**src/rtl/mixer_scheduler.sv**
```systemverilog
// Four-channel real-by-complex mixer sharing one signed 16x18 multiplier.
// Ports: ipClk, ipReset (async low), ipInput/ipNCO[N] in, ipClearOverflow,
//   opOutput[N] (I,Q,Valid), opOverflow (sticky drop flags), opBusy.
package mixer_pkg;
  localparam int N = 4;

  typedef struct packed {
    logic               Valid;
    logic signed [15:0] Data;
  } data_stream_t;

  typedef struct packed {
    logic               Valid;
    logic signed [17:0] I;
    logic signed [17:0] Q;
  } complex_stream_t;
endpackage

module mixer_scheduler
  import mixer_pkg::*;
(
  input  logic                    ipClk,
  input  logic                    ipReset,
  input  data_stream_t    [N-1:0] ipInput,
  input  complex_stream_t [N-1:0] ipNCO,
  input  logic            [N-1:0] ipClearOverflow,
  output complex_stream_t [N-1:0] opOutput,
  output logic            [N-1:0] opOverflow,
  output logic                    opBusy
);

  typedef enum logic [1:0] {
    IDLE,
    MUL_I,
    MUL_Q
  } state_t;

  state_t             state;
  logic [N-1:0]       pend;
  logic signed [15:0] slot_d [N];
  logic signed [17:0] slot_i [N];
  logic signed [17:0] slot_q [N];
  logic [1:0]         ptr;
  logic [1:0]         iss_ch;
  logic signed [15:0] iss_d;
  logic signed [17:0] iss_q;
  logic signed [17:0] hold_i;
  logic signed [33:0] prod;

  logic [1:0]         gnt;
  logic               found;
  logic               take;
  logic [N-1:0]       gnt_oh;
  logic [N-1:0]       acc;
  logic [N-1:0]       drop;
  logic signed [15:0] mul_a;
  logic signed [17:0] mul_b;
  logic signed [33:0] mul_p;
  logic               unused_nco_valid;

  // Round-robin search starting at ptr.
  always_comb begin
    gnt   = ptr;
    found = 1'b0;
    for (int o = 0; o < N; o++) begin
      if (!found && pend[ptr + 2'(o)]) begin
        gnt   = ptr + 2'(o);
        found = 1'b1;
      end
    end
  end

  assign take = found && (state == IDLE || state == MUL_Q);

  // A slot being granted this cycle may be refilled without a drop.
  always_comb begin
    gnt_oh           = '0;
    acc              = '0;
    drop             = '0;
    unused_nco_valid = 1'b0;
    for (int k = 0; k < N; k++) begin
      gnt_oh[k] = take && (gnt == 2'(k));
      acc[k]    = ipInput[k].Valid && (!pend[k] || gnt_oh[k]);
      drop[k]   = ipInput[k].Valid && pend[k] && !gnt_oh[k];
      unused_nco_valid = unused_nco_valid ^ ipNCO[k].Valid;
    end
  end

  // Grant cycle feeds Data*I straight from the slot; MulI uses Data*Q.
  always_comb begin
    mul_a = (state == MUL_I) ? iss_d : slot_d[gnt];
    mul_b = (state == MUL_I) ? iss_q : slot_i[gnt];
    mul_p = 34'(mul_a) * 34'(mul_b);
  end

  assign opBusy = (state != IDLE) || (|pend);

  always_ff @(posedge ipClk or negedge ipReset) begin
    if (!ipReset) begin
      state      <= IDLE;
      pend       <= '0;
      ptr        <= '0;
      iss_ch     <= '0;
      iss_d      <= '0;
      iss_q      <= '0;
      hold_i     <= '0;
      prod       <= '0;
      opOutput   <= '0;
      opOverflow <= '0;
      for (int k = 0; k < N; k++) begin
        slot_d[k] <= '0;
        slot_i[k] <= '0;
        slot_q[k] <= '0;
      end
    end else begin
      case (state)
        IDLE:    if (found) state <= MUL_I;
        MUL_I:   state <= MUL_Q;
        MUL_Q:   state <= found ? MUL_I : IDLE;
        default: state <= IDLE;
      endcase

      pend       <= (pend & ~gnt_oh) | acc;
      opOverflow <= (opOverflow & ~ipClearOverflow) | drop;

      for (int k = 0; k < N; k++) begin
        opOutput[k].Valid <= 1'b0;
        if (acc[k]) begin
          slot_d[k] <= ipInput[k].Data;
          slot_i[k] <= ipNCO[k].I;
          slot_q[k] <= ipNCO[k].Q;
        end
      end

      if (take) begin
        ptr    <= gnt + 2'd1;
        iss_ch <= gnt;
        iss_d  <= slot_d[gnt];
        iss_q  <= slot_q[gnt];
      end

      if (take || state == MUL_I) prod <= mul_p;
      if (state == MUL_I) hold_i <= prod[32:15];

      if (state == MUL_Q) begin
        opOutput[iss_ch].Valid <= 1'b1;
        opOutput[iss_ch].I     <= hold_i;
        opOutput[iss_ch].Q     <= prod[32:15];
      end
    end
  end

endmodule

```
**config.mk**
```make
export PLATFORM = asap7
export DESIGN_NAME = mixer_scheduler
export DESIGN_NICKNAME = d
export VERILOG_FILES = /design/src/rtl/mixer_scheduler.sv
export SDC_FILE = /design/constraint.sdc
export NUM_CORES = 1
export LEC_CHECK = 0
export BUFFER_PORTS_ARGS = -buffer_cell BUFx4_ASAP7_75t_R
export CELL_PAD_IN_SITES_DETAIL_PLACEMENT = 1
export CELL_PAD_IN_SITES_GLOBAL_PLACEMENT = 2
export CORE_MARGIN = 1.2
export CORE_UTILIZATION = 44
export CORNER = BC
export CTS_BUF_LIST = BUFx8_ASAP7_75t_R
export CTS_CLUSTER_DIAMETER = 15
export DETAILED_ROUTE_END_ITERATION = 12
export GPL_ROUTABILITY_DRIVEN = 0
export GPL_TIMING_DRIVEN = 1
export PLACE_DENSITY_LB_ADDON = 0.1
export SYNTH_ARGS = -nofsm -noshare
export SYNTH_HDL_FRONTEND = slang
export SYNTH_SLANG_ARGS = --single-unit
```
**constraint.sdc**
```tcl
# times in ps, capacitances in fF
create_clock -name ipClk -period 1280 [get_ports ipClk]
set_clock_uncertainty 5 [all_clocks]
set_input_delay 0 -clock ipClk [delete_from_list [all_inputs] [get_ports ipClk]]
set_output_delay 0 -clock ipClk [all_outputs]
set_load 1 [all_outputs]
```
== After elaboration in Yosys (flattened, before gate mapping) ==
Index checks and enable logic that the tools add are counted.

* Input port bits: 222
* Word-level logic and storage cells: 140
* Register bits: 455

* $lt $le $gt $ge: 7
* Bitwise logic cells: 7
* Reductions and logical operators: 43
* Add/subtract/negate cells: 4
* $mul: 1
* Muxes and demuxes: 39
* Equal/unequal tests: 6

{| class="wikitable"
|+ Operators by type and width
! kind !! count
|-
| bitwise mux 148 bit || 3
|-
| demux 37 bit (select 2 bit) || 3
|-
| 2-to-1 mux 148 bit || 1
|-
| 2-to-1 mux 18 bit || 6
|-
| binary-select mux 18 bit (select 2 bit) || 2
|-
| 2-to-1 mux 16 bit || 3
|-
| 2-to-1 mux 37 bit || 1
|-
| 2-to-1 mux 36 bit || 1
|-
| multiplier 16 x 18 -> 33 bit || 1
|-
| binary-select mux 16 bit (select 2 bit) || 1
|-
| logical AND 1 bit || 21
|-
| less-than comparator 2 x 3 -> 1 bit, second input constant || 5
|-
| zero test 1 bit || 11
|-
| 2-to-1 mux 1 bit || 9
|-
| bitwise AND 4 bit || 2
|-
| binary-select mux 1 bit (select 2 bit) || 4
|-
| 2-to-1 mux 2 bit || 4
|-
| NOT 4 bit || 2
|-
| OR 4 bit || 2
|-
| logical OR 1 bit || 7
|-
| equality test 2 bit, second input constant || 3
|-
| case mux 2 bit (3 select lines) || 1
|-
| adder 2 x 1 -> 2 bit, second input constant || 2
|-
| adder 2 bit, second input constant || 2
|-
| 8 further kinds || 10
|}

== Logic depth before layout (Yosys ltp) ==
Gate-level depths: netlist of the first run.

* Depth after elaboration: 18
* Mapped depth: 38
* Gate-level depth less buffers: 31

== Worst setup path before layout of the first run ==
No wires, ideal clock.

* Path type: register to register
* Start point: reg pend[2]
* End point: reg prod[25]
* Period minus slack after synthesis: 874.5 ps
* Stages on the path, launching flop included: 35
* Path slack: 405.5 ps
* Library setup time: 15.3 ps
* Arrival time: 854.2 ps
* Required time: 1259.7 ps
* Path through: DFFASRHQNx1 -> INVx1 -> AOI22x1 -> OA21x2 -> BUFx6f -> NAND2x2 -> BUFx6f -> BUFx2 -> BUFx2 -> BUFx2 -> NAND2x1 -> OA22x2 -> OA211x2 -> AO21x1 -> BUFx2 -> BUFx2 -> NOR2x1 -> FAx1 -> INVx1 -> FAx1 -> FAx1 -> FAx1 -> INVx1 -> FAx1 -> INVx1 -> FAx1 -> XNOR2x2 -> OR3x1 -> OR3x1 -> OA21x2 -> OA211x2 -> OA21x2 -> BUFx6f -> OR5x1 -> NAND3x1

* Cells in the longest elaborated chain, start to end: 18

{| class="wikitable"
|+ RTL lines
! element !! line !! RTL
|-
| start, declared || 39 || <nowiki>logic [N-1:0] pend;</nowiki>
|-
| start signal, assigned || 123 || <nowiki>pend <= (pend & ~gnt_oh) | acc;</nowiki>
|-
| binary-select mux 1 bit (select 2 bit) || 66 || <nowiki>if (!found && pend[ptr + 2'(o)]) begin</nowiki>
|-
| 2-to-1 mux 1 bit (implied by the code) || 66 ||
|-
| 2-to-1 mux 1 bit || 66 ||
|-
| zero test 1 bit || 66 ||
|-
| logical AND 1 bit || 66 ||
|-
| 2-to-1 mux 1 bit || 66 ||
|-
| zero test 1 bit || 66 ||
|-
| logical AND 1 bit || 66 ||
|-
| 2-to-1 mux 1 bit || 66 ||
|-
| zero test 1 bit || 66 ||
|-
| logical AND 1 bit || 66 ||
|-
| 2-to-1 mux 2 bit || 66 ||
|-
| NOT 2 -> 3 bit (implied by the code) || 91, 92 ||
|-
| binary-select mux 16 bit (select 2 bit) or binary-select mux 18 bit (select 2 bit) (tied branches) || 91, 92 ||
|-
| 2-to-1 mux 16 bit (implied by the code) or 2-to-1 mux 18 bit (tied branches) (2 in series) || 91, 92 ||
|-
| 2-to-1 mux 16 bit or 2-to-1 mux 18 bit (tied branches) || 91, 92 ||
|-
| multiplier 16 x 18 -> 33 bit || 93 || <nowiki>mul_p = 34'(mul_a) * 34'(mul_b);</nowiki>
|-
| end signal, assigned || 142 || <nowiki>if (take || state == MUL_I) prod <= mul_p;</nowiki>
|-
| end, declared || 48 || <nowiki>logic signed [33:0] prod;</nowiki>
|}

Parallel ways exist; a longest one is shown, timed or not. The select of a mux whose other input is x is not followed.
A chain may end at the register's enable or synchronous reset.

== Worst setup path after layout of the first run ==
* Start point: reg pend[2]
* End point: reg prod[31]

Same word-level chain as after synthesis.

==> impl_metrics.json, run 1 <==
{
  "cpMostUsedCell": "INVx1",
  "drive_gt1_share_pct": 44.3,
  "cp_slowest_cell": "NAND2x2",
  "worstPathRequired_ps": 1328,
  "r2r_slack_ps": 158,
  "ys_seq_area_share_pct": 37.4,
  "io_buffers": 370,
  "grt_pass1_wl_mm": 20.5,
  "drt_wl_total_mm": 16.7,
  "synth-main-ff-cell": "DFFASRHQNx1",
  "grt.total_usage_pct": 13.7,
  "postSynthAreaPerCell_sq_um": 0.133,
  "fillCellCount": 7838,
  "tns_ps": 0,
  "hold_viol": 0,
  "dp_hpwl_mm": 8.34,
  "start_util_pct": 44.4,
  "multiInputGateArea_sq_um": 236,
  "wl_per_cell_microns": 2.99,
  "cts_tree": "done",
  "crit_type": "reg -> reg",
  "grt_pass1_vias": 34100,
  "worstMarginPinSlew_ps": 418,
  "drtIter0Drc": 999,
  "cts-root-buf": "BUFx8",
  "synth_async_sr_flop_share_pct": 100,
  "antennaDiodeCount": 0,
  "critPathArrivalTime_ps": 1170,
  "postRouteAntennaNets": 0,
  "die_area_sq_um": 1170,
  "cts.clk_slew.worst_paths_ps": 14,
  "rsz0062_at_grt": "false",
  "timing.fmax_mhz": 891,
  "die_y_microns": 34.2,
  "io_pins": 375,
  "area_growth_pct": 34.7,
  "h-tree-depth": 2,
  "vias_per_cell": 7.26,
  "hp-class": "in -> reg",
  "failed_checks": "slew limit",
  "setup_viol": 0,
  "maxSlewViolCount": 62,
  "critPathLaunchType": "flop",
  "placementRows": 117,
  "finalCritPeriodShare_pct": 87.7,
  "slew_headroom_pct": -30.5,
  "ys_seq_elements": 440,
  "synth_area_sq_um": 446,
  "nNetsFinal": 5717,
  "max-cap-violations": 0,
  "grt_max_degree": 146,
  "via_count": 40400,
  "area.sequential_sq_um": 167,
  "clock_path_buffers": 3,
  "cp_slowest_stage_delay_ps": 116,
  "critPathCaptureType": "flop",
  "overflow": 0,
  "clock-sinks": 440,
  "period_needed_ps": 1122,
  "cp_max_fo": 65,
  "clock_latency_ps": 76,
  "die_x_microns": 34.2,
  "numCtsBuffers": 52,
  "syn_inst": 3343,
  "status": "finished with violations",
  "firstDrtPassIters": 4,
  "synth_cell_type_count": 44,
  "yosysWarnings": 1,
  "design.core.area_sq_um": 1000,
  "post-route-drc-count": 0
}
[Yosys cell counts, types with 9 or more instances]
library cell | n | area, sq um
XNOR2x2 | 85 | 13.6
OA211x2 | 42 | 4.90
XOR2x2 | 47 | 7.54
MAJx2 | 42 | 5.51
INVx1 | 566 | 24.8
DFFASRHQNx1 | 440 | 167
BUFx2 | 223 | 16.3
AND2x2 | 69 | 6.04
AO21x1 | 334 | 29.2
OR3x1 | 36 | 3.15
OA21x2 | 185 | 18.9
NOR2x1 | 453 | 39.6
OA22x2 | 36 | 5.25
AND3x1 | 113 | 9.89
OR2x2 | 97 | 8.49
AOI21x1 | 60 | 7.00
FAx1 | 253 | 51.6
AO221x1 | 9 | 1.31
NAND2x1 | 174 | 15.2
[flip-flops by register name, indices dropped and copies added, names as in the netlist]
name,cells
hold_i,18
iss_ch,2
iss_d,16
iss_q,18
opOutput,148
opOverflow,4
pend,4
prod,18
ptr,2
slot_d,64
slot_i,72
slot_q,72
state,2
[cells by family after synthesis]
group                      synth area share (%)
AOI/OAI and AO/OA                          16.0
and+or+nand+nor                            19.3
other                                   0.00982
DFF                                        37.4
adders and majority gates                  12.8
xor gates and xnor gates                   4.83
buffers and inverters                      9.55
[cell usage in the layout (no fill, tap or decap), types with 8 or more instances in the layout]
cell type,n
AND2x2,69
AND3x1,109
AO21x1,334
AO221x1,9
AOI21x1,60
BUFx2,1246
BUFx3,22
BUFx4,369
BUFx8,64
DFFASRHQNx1,440
FAx1,253
INVx1,584
MAJx2,42
NAND2x1,173
NOR2x1,450
OA211x2,42
OA21x2,185
OA22x2,36
OAI21x1,8
OR2x2,97
OR3x1,36
OR4x1,8
TIEHIx1,440
XNOR2x2,85
XOR2x2,47
[path summary, 6_finish.rpt]
path | from | end | cells past startpoint
worst max-delay path | pend[2] | prod[31] | 27
max in group asynchronous | ipReset | slot_q[5] | 8
worst max register to register | pend[2] | prod[31] | 27
worst min register to register | iss_d[2] | iss_d[2] | 1
worst min-delay path | ipNCO[41] | slot_q[40] | 7
min in group asynchronous | ipReset | opOutput[73] | 7
[metrics by stage]
step | cell area (sq um) | utilization (%) | worst slack, ps | instances | hold WS (ps)
3_3_place_gp | 496 | 49.4 | 198 | 4233 | 6.98
4_1_cts | 572 | 57.0 | 186 | 5188 | -30.1
6_report | 600 | 59.8 | 158 | 5571 | 1.45
5_1_grt | 600 | 59.8 | 134 | 5571 | -0.480
2_1_floorplan | 465 | - | 405 | 3782 | -21.9
3_5_place_dp | 496 | 49.4 | 194 | 4233 | 5.91
[critical path: cells and delay by family (launching register included)]
family	cells	cell delay [ps]
XOR/XNOR	3	102
adder cells (fa/ha/maj)	6	219
AO/OA/AOI/OAI	8	236
AND/OR/NAND/NOR	5	305
flip-flops	1	53
buffers and inverters	5	115
[what timing repair did]
action	in CTS	in global routing
setup buffers	0	0
hold endpoints to repair	406	156
hold buffers	865	382
[final cells by class]
type,instances,share of cell area [%]
tap,293,1.42
inverter,568,4.15
tie,440,3.21
timing repair buffer,1642,21.9
clock inverter,27,0.277
multi-input combinational,2098,39.4
clock buffer,63,1.84
sequential,440,27.8
[routing by layer]
layer	GRT usage, %	routed length [microns]	vias up
M5	2.95	1030	25
M3	30.2	8330	4124
M2	30.5	5030	22400
M4	3.15	2240	746
M6	0	19	4
M7	0	7	-
M1	-	-	13200
Power of run 1 is not shown: default switching activity piles up to over one toggle a cycle in this logic, so the estimate is an artifact.
==> run 2, diff against run 1 <==
- clock period: 1280 -> 1330 ps (I/O delays scaled with it)
==> impl_metrics.json, run 2 (synthesized netlist as in run 1, its figures left out) <==
{
  "status": "finished with violations",
  "failed_checks": "slew limit",
  "placementRows": 117,
  "cp_slowest_cell": "NAND2x2",
  "critPathArrivalTime_ps": 1189,
  "via_count": 40900,
  "clock_path_buffers": 3,
  "startpoint": "pend[2]",
  "drive_gt1_share_pct": 44.4,
  "clock_latency_ps": 77,
  "dp_hpwl_mm": 8.37,
  "antennaDiodeCount": 0,
  "firstDrtPassIters": 6,
  "max-cap-violations": 0,
  "maxSlewViolCount": 10,
  "cts.clk_slew.worst_paths_ps": 15,
  "reg_top3": "opOutput: 148 flops, slot_i: 72 flops, slot_q: 72 flops",
  "grt_pass1_wl_mm": 20.7,
  "postRouteAntennaNets": 0,
  "overflow": 0,
  "place_ws_ps": 221,
  "critPathLaunchType": "flop",
  "drt-m2-wl_mm": 5.03,
  "hold_depth": 7,
  "worstReg2RegStart": "pend[2]",
  "cpMostUsedCell": "FAx1",
  "area_growth_pct": 35.2,
  "worstMarginPinSlew_ps": 326,
  "wl_per_cell_microns": 3.03,
  "cp_max_fo": 65,
  "critical_path_buf_inv_count": 5,
  "area.sequential_sq_um": 167,
  "tns_ps": 0,
  "worstPathRequired_ps": 1381,
  "grt.total_usage_pct": 13.9,
  "finalCritPeriodShare_pct": 85.5,
  "io_buffers": 370,
  "cp_slowest_stage_delay_ps": 98,
  "worstSetupPathDepth": 27,
  "drt_wl_total_mm": 16.9,
  "rr_worst_depth": 27,
  "post-route-drc-count": 0,
  "critPathCaptureType": "flop",
  "crit_type": "reg -> reg",
  "drtIter0Drc": 975,
  "nNetsFinal": 5727,
  "path_delay_family": "simple AND/OR/NAND/NOR gates",
  "rsz0062_at_grt": "false",
  "h-tree-depth": 2,
  "fillCellCount": 7880,
  "numCtsBuffers": 52,
  "grt_max_degree": 125,
  "largest_reg_flops": 148,
  "setup_viol": 0,
  "wl_m4_mm": 2.26,
  "layout_commonest_cell": "BUFx2",
  "hp-class": "in -> reg",
  "fin_ws_ps": 192,
  "vias_per_cell": 7.32,
  "cts_tree": "done",
  "multiInputGateArea_sq_um": 236,
  "start_util_pct": 44.4,
  "mostFrequentLayoutCells": "1259 x BUFx2, 588 x INVx1, 450 x NOR2x1",
  "hold_path.startpoint": "ipInput[0]",
  "die_area_sq_um": 1170,
  "largest_register": "opOutput",
  "timing.hold.ws_ps": 1.26,
  "clock-sinks": 440,
  "io_pins": 375,
  "grt_pass1_vias": 34400,
  "die_x_microns": 34.2,
  "hold_viol": 0,
  "cts-root-buf": "BUFx8",
  "die_y_microns": 34.2,
  "timing.fmax_mhz": 879,
  "route.m3.wl_mm": 8.53,
  "period_needed_ps": 1138,
  "slew_headroom_pct": -1.93,
  "design.core.area_sq_um": 1000
}
==> run 2: what timing repair did <==
item                                    CTS  global route
hold buffers                            869           391
endpoints found under the setup margin    0             0
setup buffers                             0             0
hold endpoints to repair                340           148
==> run 2: area by class of cell <==
class                           instances  area share [%]
Multi-Input combinational cell       2098            39.3
Sequential cell                       440            27.7
Timing Repair Buffer                 1652            21.9
Inverter                              568            4.13
Tie cell                              440            3.20
Clock buffer                           70            2.03
Tap cell                              293            1.42
Clock inverter                         28           0.370
==> run 2: worst paths after layout <==
kind / to / slack [ps]
max: prod[25] / 192
min: slot_d[48] / 1
max reg2reg: prod[25] / 192
min reg2reg: iss_q[17] / 37
max in group asynchronous: slot_q[54] / 1171
min in group asynchronous: opOutput[64] / 10
==> run 2: worst min-delay path, stage by stage <==
cell,delay (ps)
BUFx2,11
BUFx2,12
BUFx2,12
BUFx4,17
BUFx2,13
AO21x1,14
BUFx2,12
==> run 2: stage by stage <==
step / cells / instance area [sq um] / util [%]
floorplan: 3782 / 465 / -
global placement: 4231 / 496 / 49.4
detailed placement: 4231 / 496 / 49.4
CTS: 5198 / 574 / 57.2
global route: 5589 / 602 / 60.0
finish: 5589 / 602 / 60.0
==> run 2: routing by layer <==
layer | vias to the layer above | GRT usage [%] | share of wire (%)
M7 | - | 0 | 0.059
M6 | 4 | 0 | 0.047
M5 | 14 | 3.26 | 6.5
M4 | 768 | 3.28 | 13
M3 | 4189 | 30.2 | 50
M2 | 22700 | 30.8 | 30
M1 | 13200 | - | -
Power of run 2 is left out for the same reason.
==> run 3, diff against run 2 <==
- PLACE_DENSITY: unset -> 0.95
- PLACE_DENSITY_LB_ADDON: 0.1 -> unset
==> impl_metrics.json, run 3 (synthesized netlist as in run 1, its figures left out) <==
{
  "status": "finished, final reports clean",
  "grt_pass1_wl_mm": 22.0,
  "timing.hold.ws_ps": 2.97,
  "post-route-drc-count": 0,
  "dp_hpwl_mm": 8.34,
  "drive_gt1_share_pct": 43.2,
  "cp_max_fo": 64,
  "overflow": 0,
  "drt-m2-wl_mm": 4.76,
  "area_growth_pct": 33.1,
  "cts.clk_slew.worst_paths_ps": 15,
  "crit_type": "reg -> reg",
  "tns_ps": 0,
  "top_layer_used": "M7",
  "critPathCaptureType": "flop",
  "finalCritPeriodShare_pct": 84.8,
  "firstDrtPassIters": 4,
  "cts_tree": "done",
  "hp-class": "in -> reg",
  "die_x_microns": 34.2,
  "drtIter0Drc": 1131,
  "finalCoreUtilization_pct": 59.1,
  "design.core.area_sq_um": 1000,
  "fillCellCount": 7650,
  "grt_pass1_vias": 35400,
  "clock_latency_ps": 73,
  "grt_max_degree": 196,
  "slew_headroom_pct": 17.6,
  "max-cap-violations": 0,
  "cts-root-buf": "BUFx8",
  "h-tree-depth": 2,
  "antennaDiodeCount": 0,
  "mostFrequentLayoutCells": "1154 x BUFx2, 593 x INVx1, 450 x NOR2x1",
  "worstPathRequired_ps": 1377,
  "rsz0062_at_grt": "false",
  "critPathLaunchType": "flop",
  "start_util_pct": 44.4,
  "hold_viol": 0,
  "die_area_sq_um": 1170,
  "nNetsFinal": 5623,
  "clock-sinks": 440,
  "critPathArrivalTime_ps": 1174,
  "largest_register": "opOutput",
  "period_needed_ps": 1127,
  "largest_reg_flops": 148,
  "wl_per_cell_microns": 3.25,
  "drt_wl_total_mm": 17.8,
  "reg_top3": "opOutput: 148 flops, slot_i: 72 flops, slot_q: 72 flops",
  "via_count": 40800,
  "maxSlewViolCount": 0,
  "die_y_microns": 34.2,
  "postRouteAntennaNets": 0,
  "worstMarginPinSlew_ps": 264,
  "setup_viol": 0,
  "layout_commonest_cell": "BUFx2",
  "placementRows": 117,
  "timing.fmax_mhz": 887,
  "numCtsBuffers": 50,
  "clock_path_buffers": 3,
  "wl_m4_mm": 2.27,
  "io_buffers": 370,
  "grt.total_usage_pct": 15.0,
  "vias_per_cell": 7.45,
  "route.m3.wl_mm": 9.28,
  "io_pins": 375
}
## run 3: changes by cell type in the layout (fill, tap and decap cells not counted), sizes merged
cell,change
BUF,-113
CKINVDC,-3
INV,+6
## run 3: worst paths after layout
check / from / end / slack (ps) / cells after the start
max: pend[3] / prod[29] / 203 / 26
min: ipClearOverflow[2] / opOverflow[2] / 3 / 7
max reg2reg: pend[3] / prod[29] / 203 / 26
min reg2reg: iss_q[9] / iss_q[9] / 37 / 1
max in group asynchronous: ipReset / slot_q[23] / 1125 / 10
min in group asynchronous: ipReset / opOutput[103] / 9 / 8
## run 3: metal layers
metal	track usage (%)	vias to the layer above
M7	0.0377	-
M6	0.0727	12
M5	4.39	14
M4	3.90	794
M3	33.3	4319
M2	31.3	22700
M1	-	13000
## run 3: through the flow
stage | setup WS [ps] | cell area (sq um) | instances
after floorplan | 455 | 465 | 3782
after global placement | 257 | 496 | 4231
after detailed placement | 253 | 496 | 4231
after CTS | 244 | 571 | 5186
after global routing | 184 | 593 | 5479
final | 203 | 593 | 5479
## run 3: repair_timing
item                      CTS  global route
hold buffers              865           290
hold endpoints to repair  411           153
setup buffers               0             0
## run 3: worst max-delay path: stages (launching register included)
cell and delay [ps]:
DFFASRHQNx1 64, AND2x4 27, OAI21x1 15, OA21x2 93, NAND2x2 87, NAND2x1 80
OA22x2 31, OA211x2 23, AO21x1 64, NOR2x1 33, FAx1 36, INVx1 17
FAx1 48, FAx1 56, FAx1 38, INVx1 16, FAx1 39, INVx1 17
FAx1 62, XNOR2x2 31, OR3x1 23, OR3x1 20, OA21x2 23, OA211x2 30
OA21x2 27, OR5x1 37, NAND3x1 12
## run 3: cell type report
class,instances,area [sq um],share of cell area (%)
clock buffer,59,10.3,1.74
clock inverter,31,1.47,0.248
inverter,568,24.9,4.19
multi-input combinational,2098,236,39.9
sequential,440,167,28.1
tap,293,8.54,1.44
tie,440,19.2,3.25
timing repair buffer,1550,125,21.1
Power of run 3 is left out for the same reason.
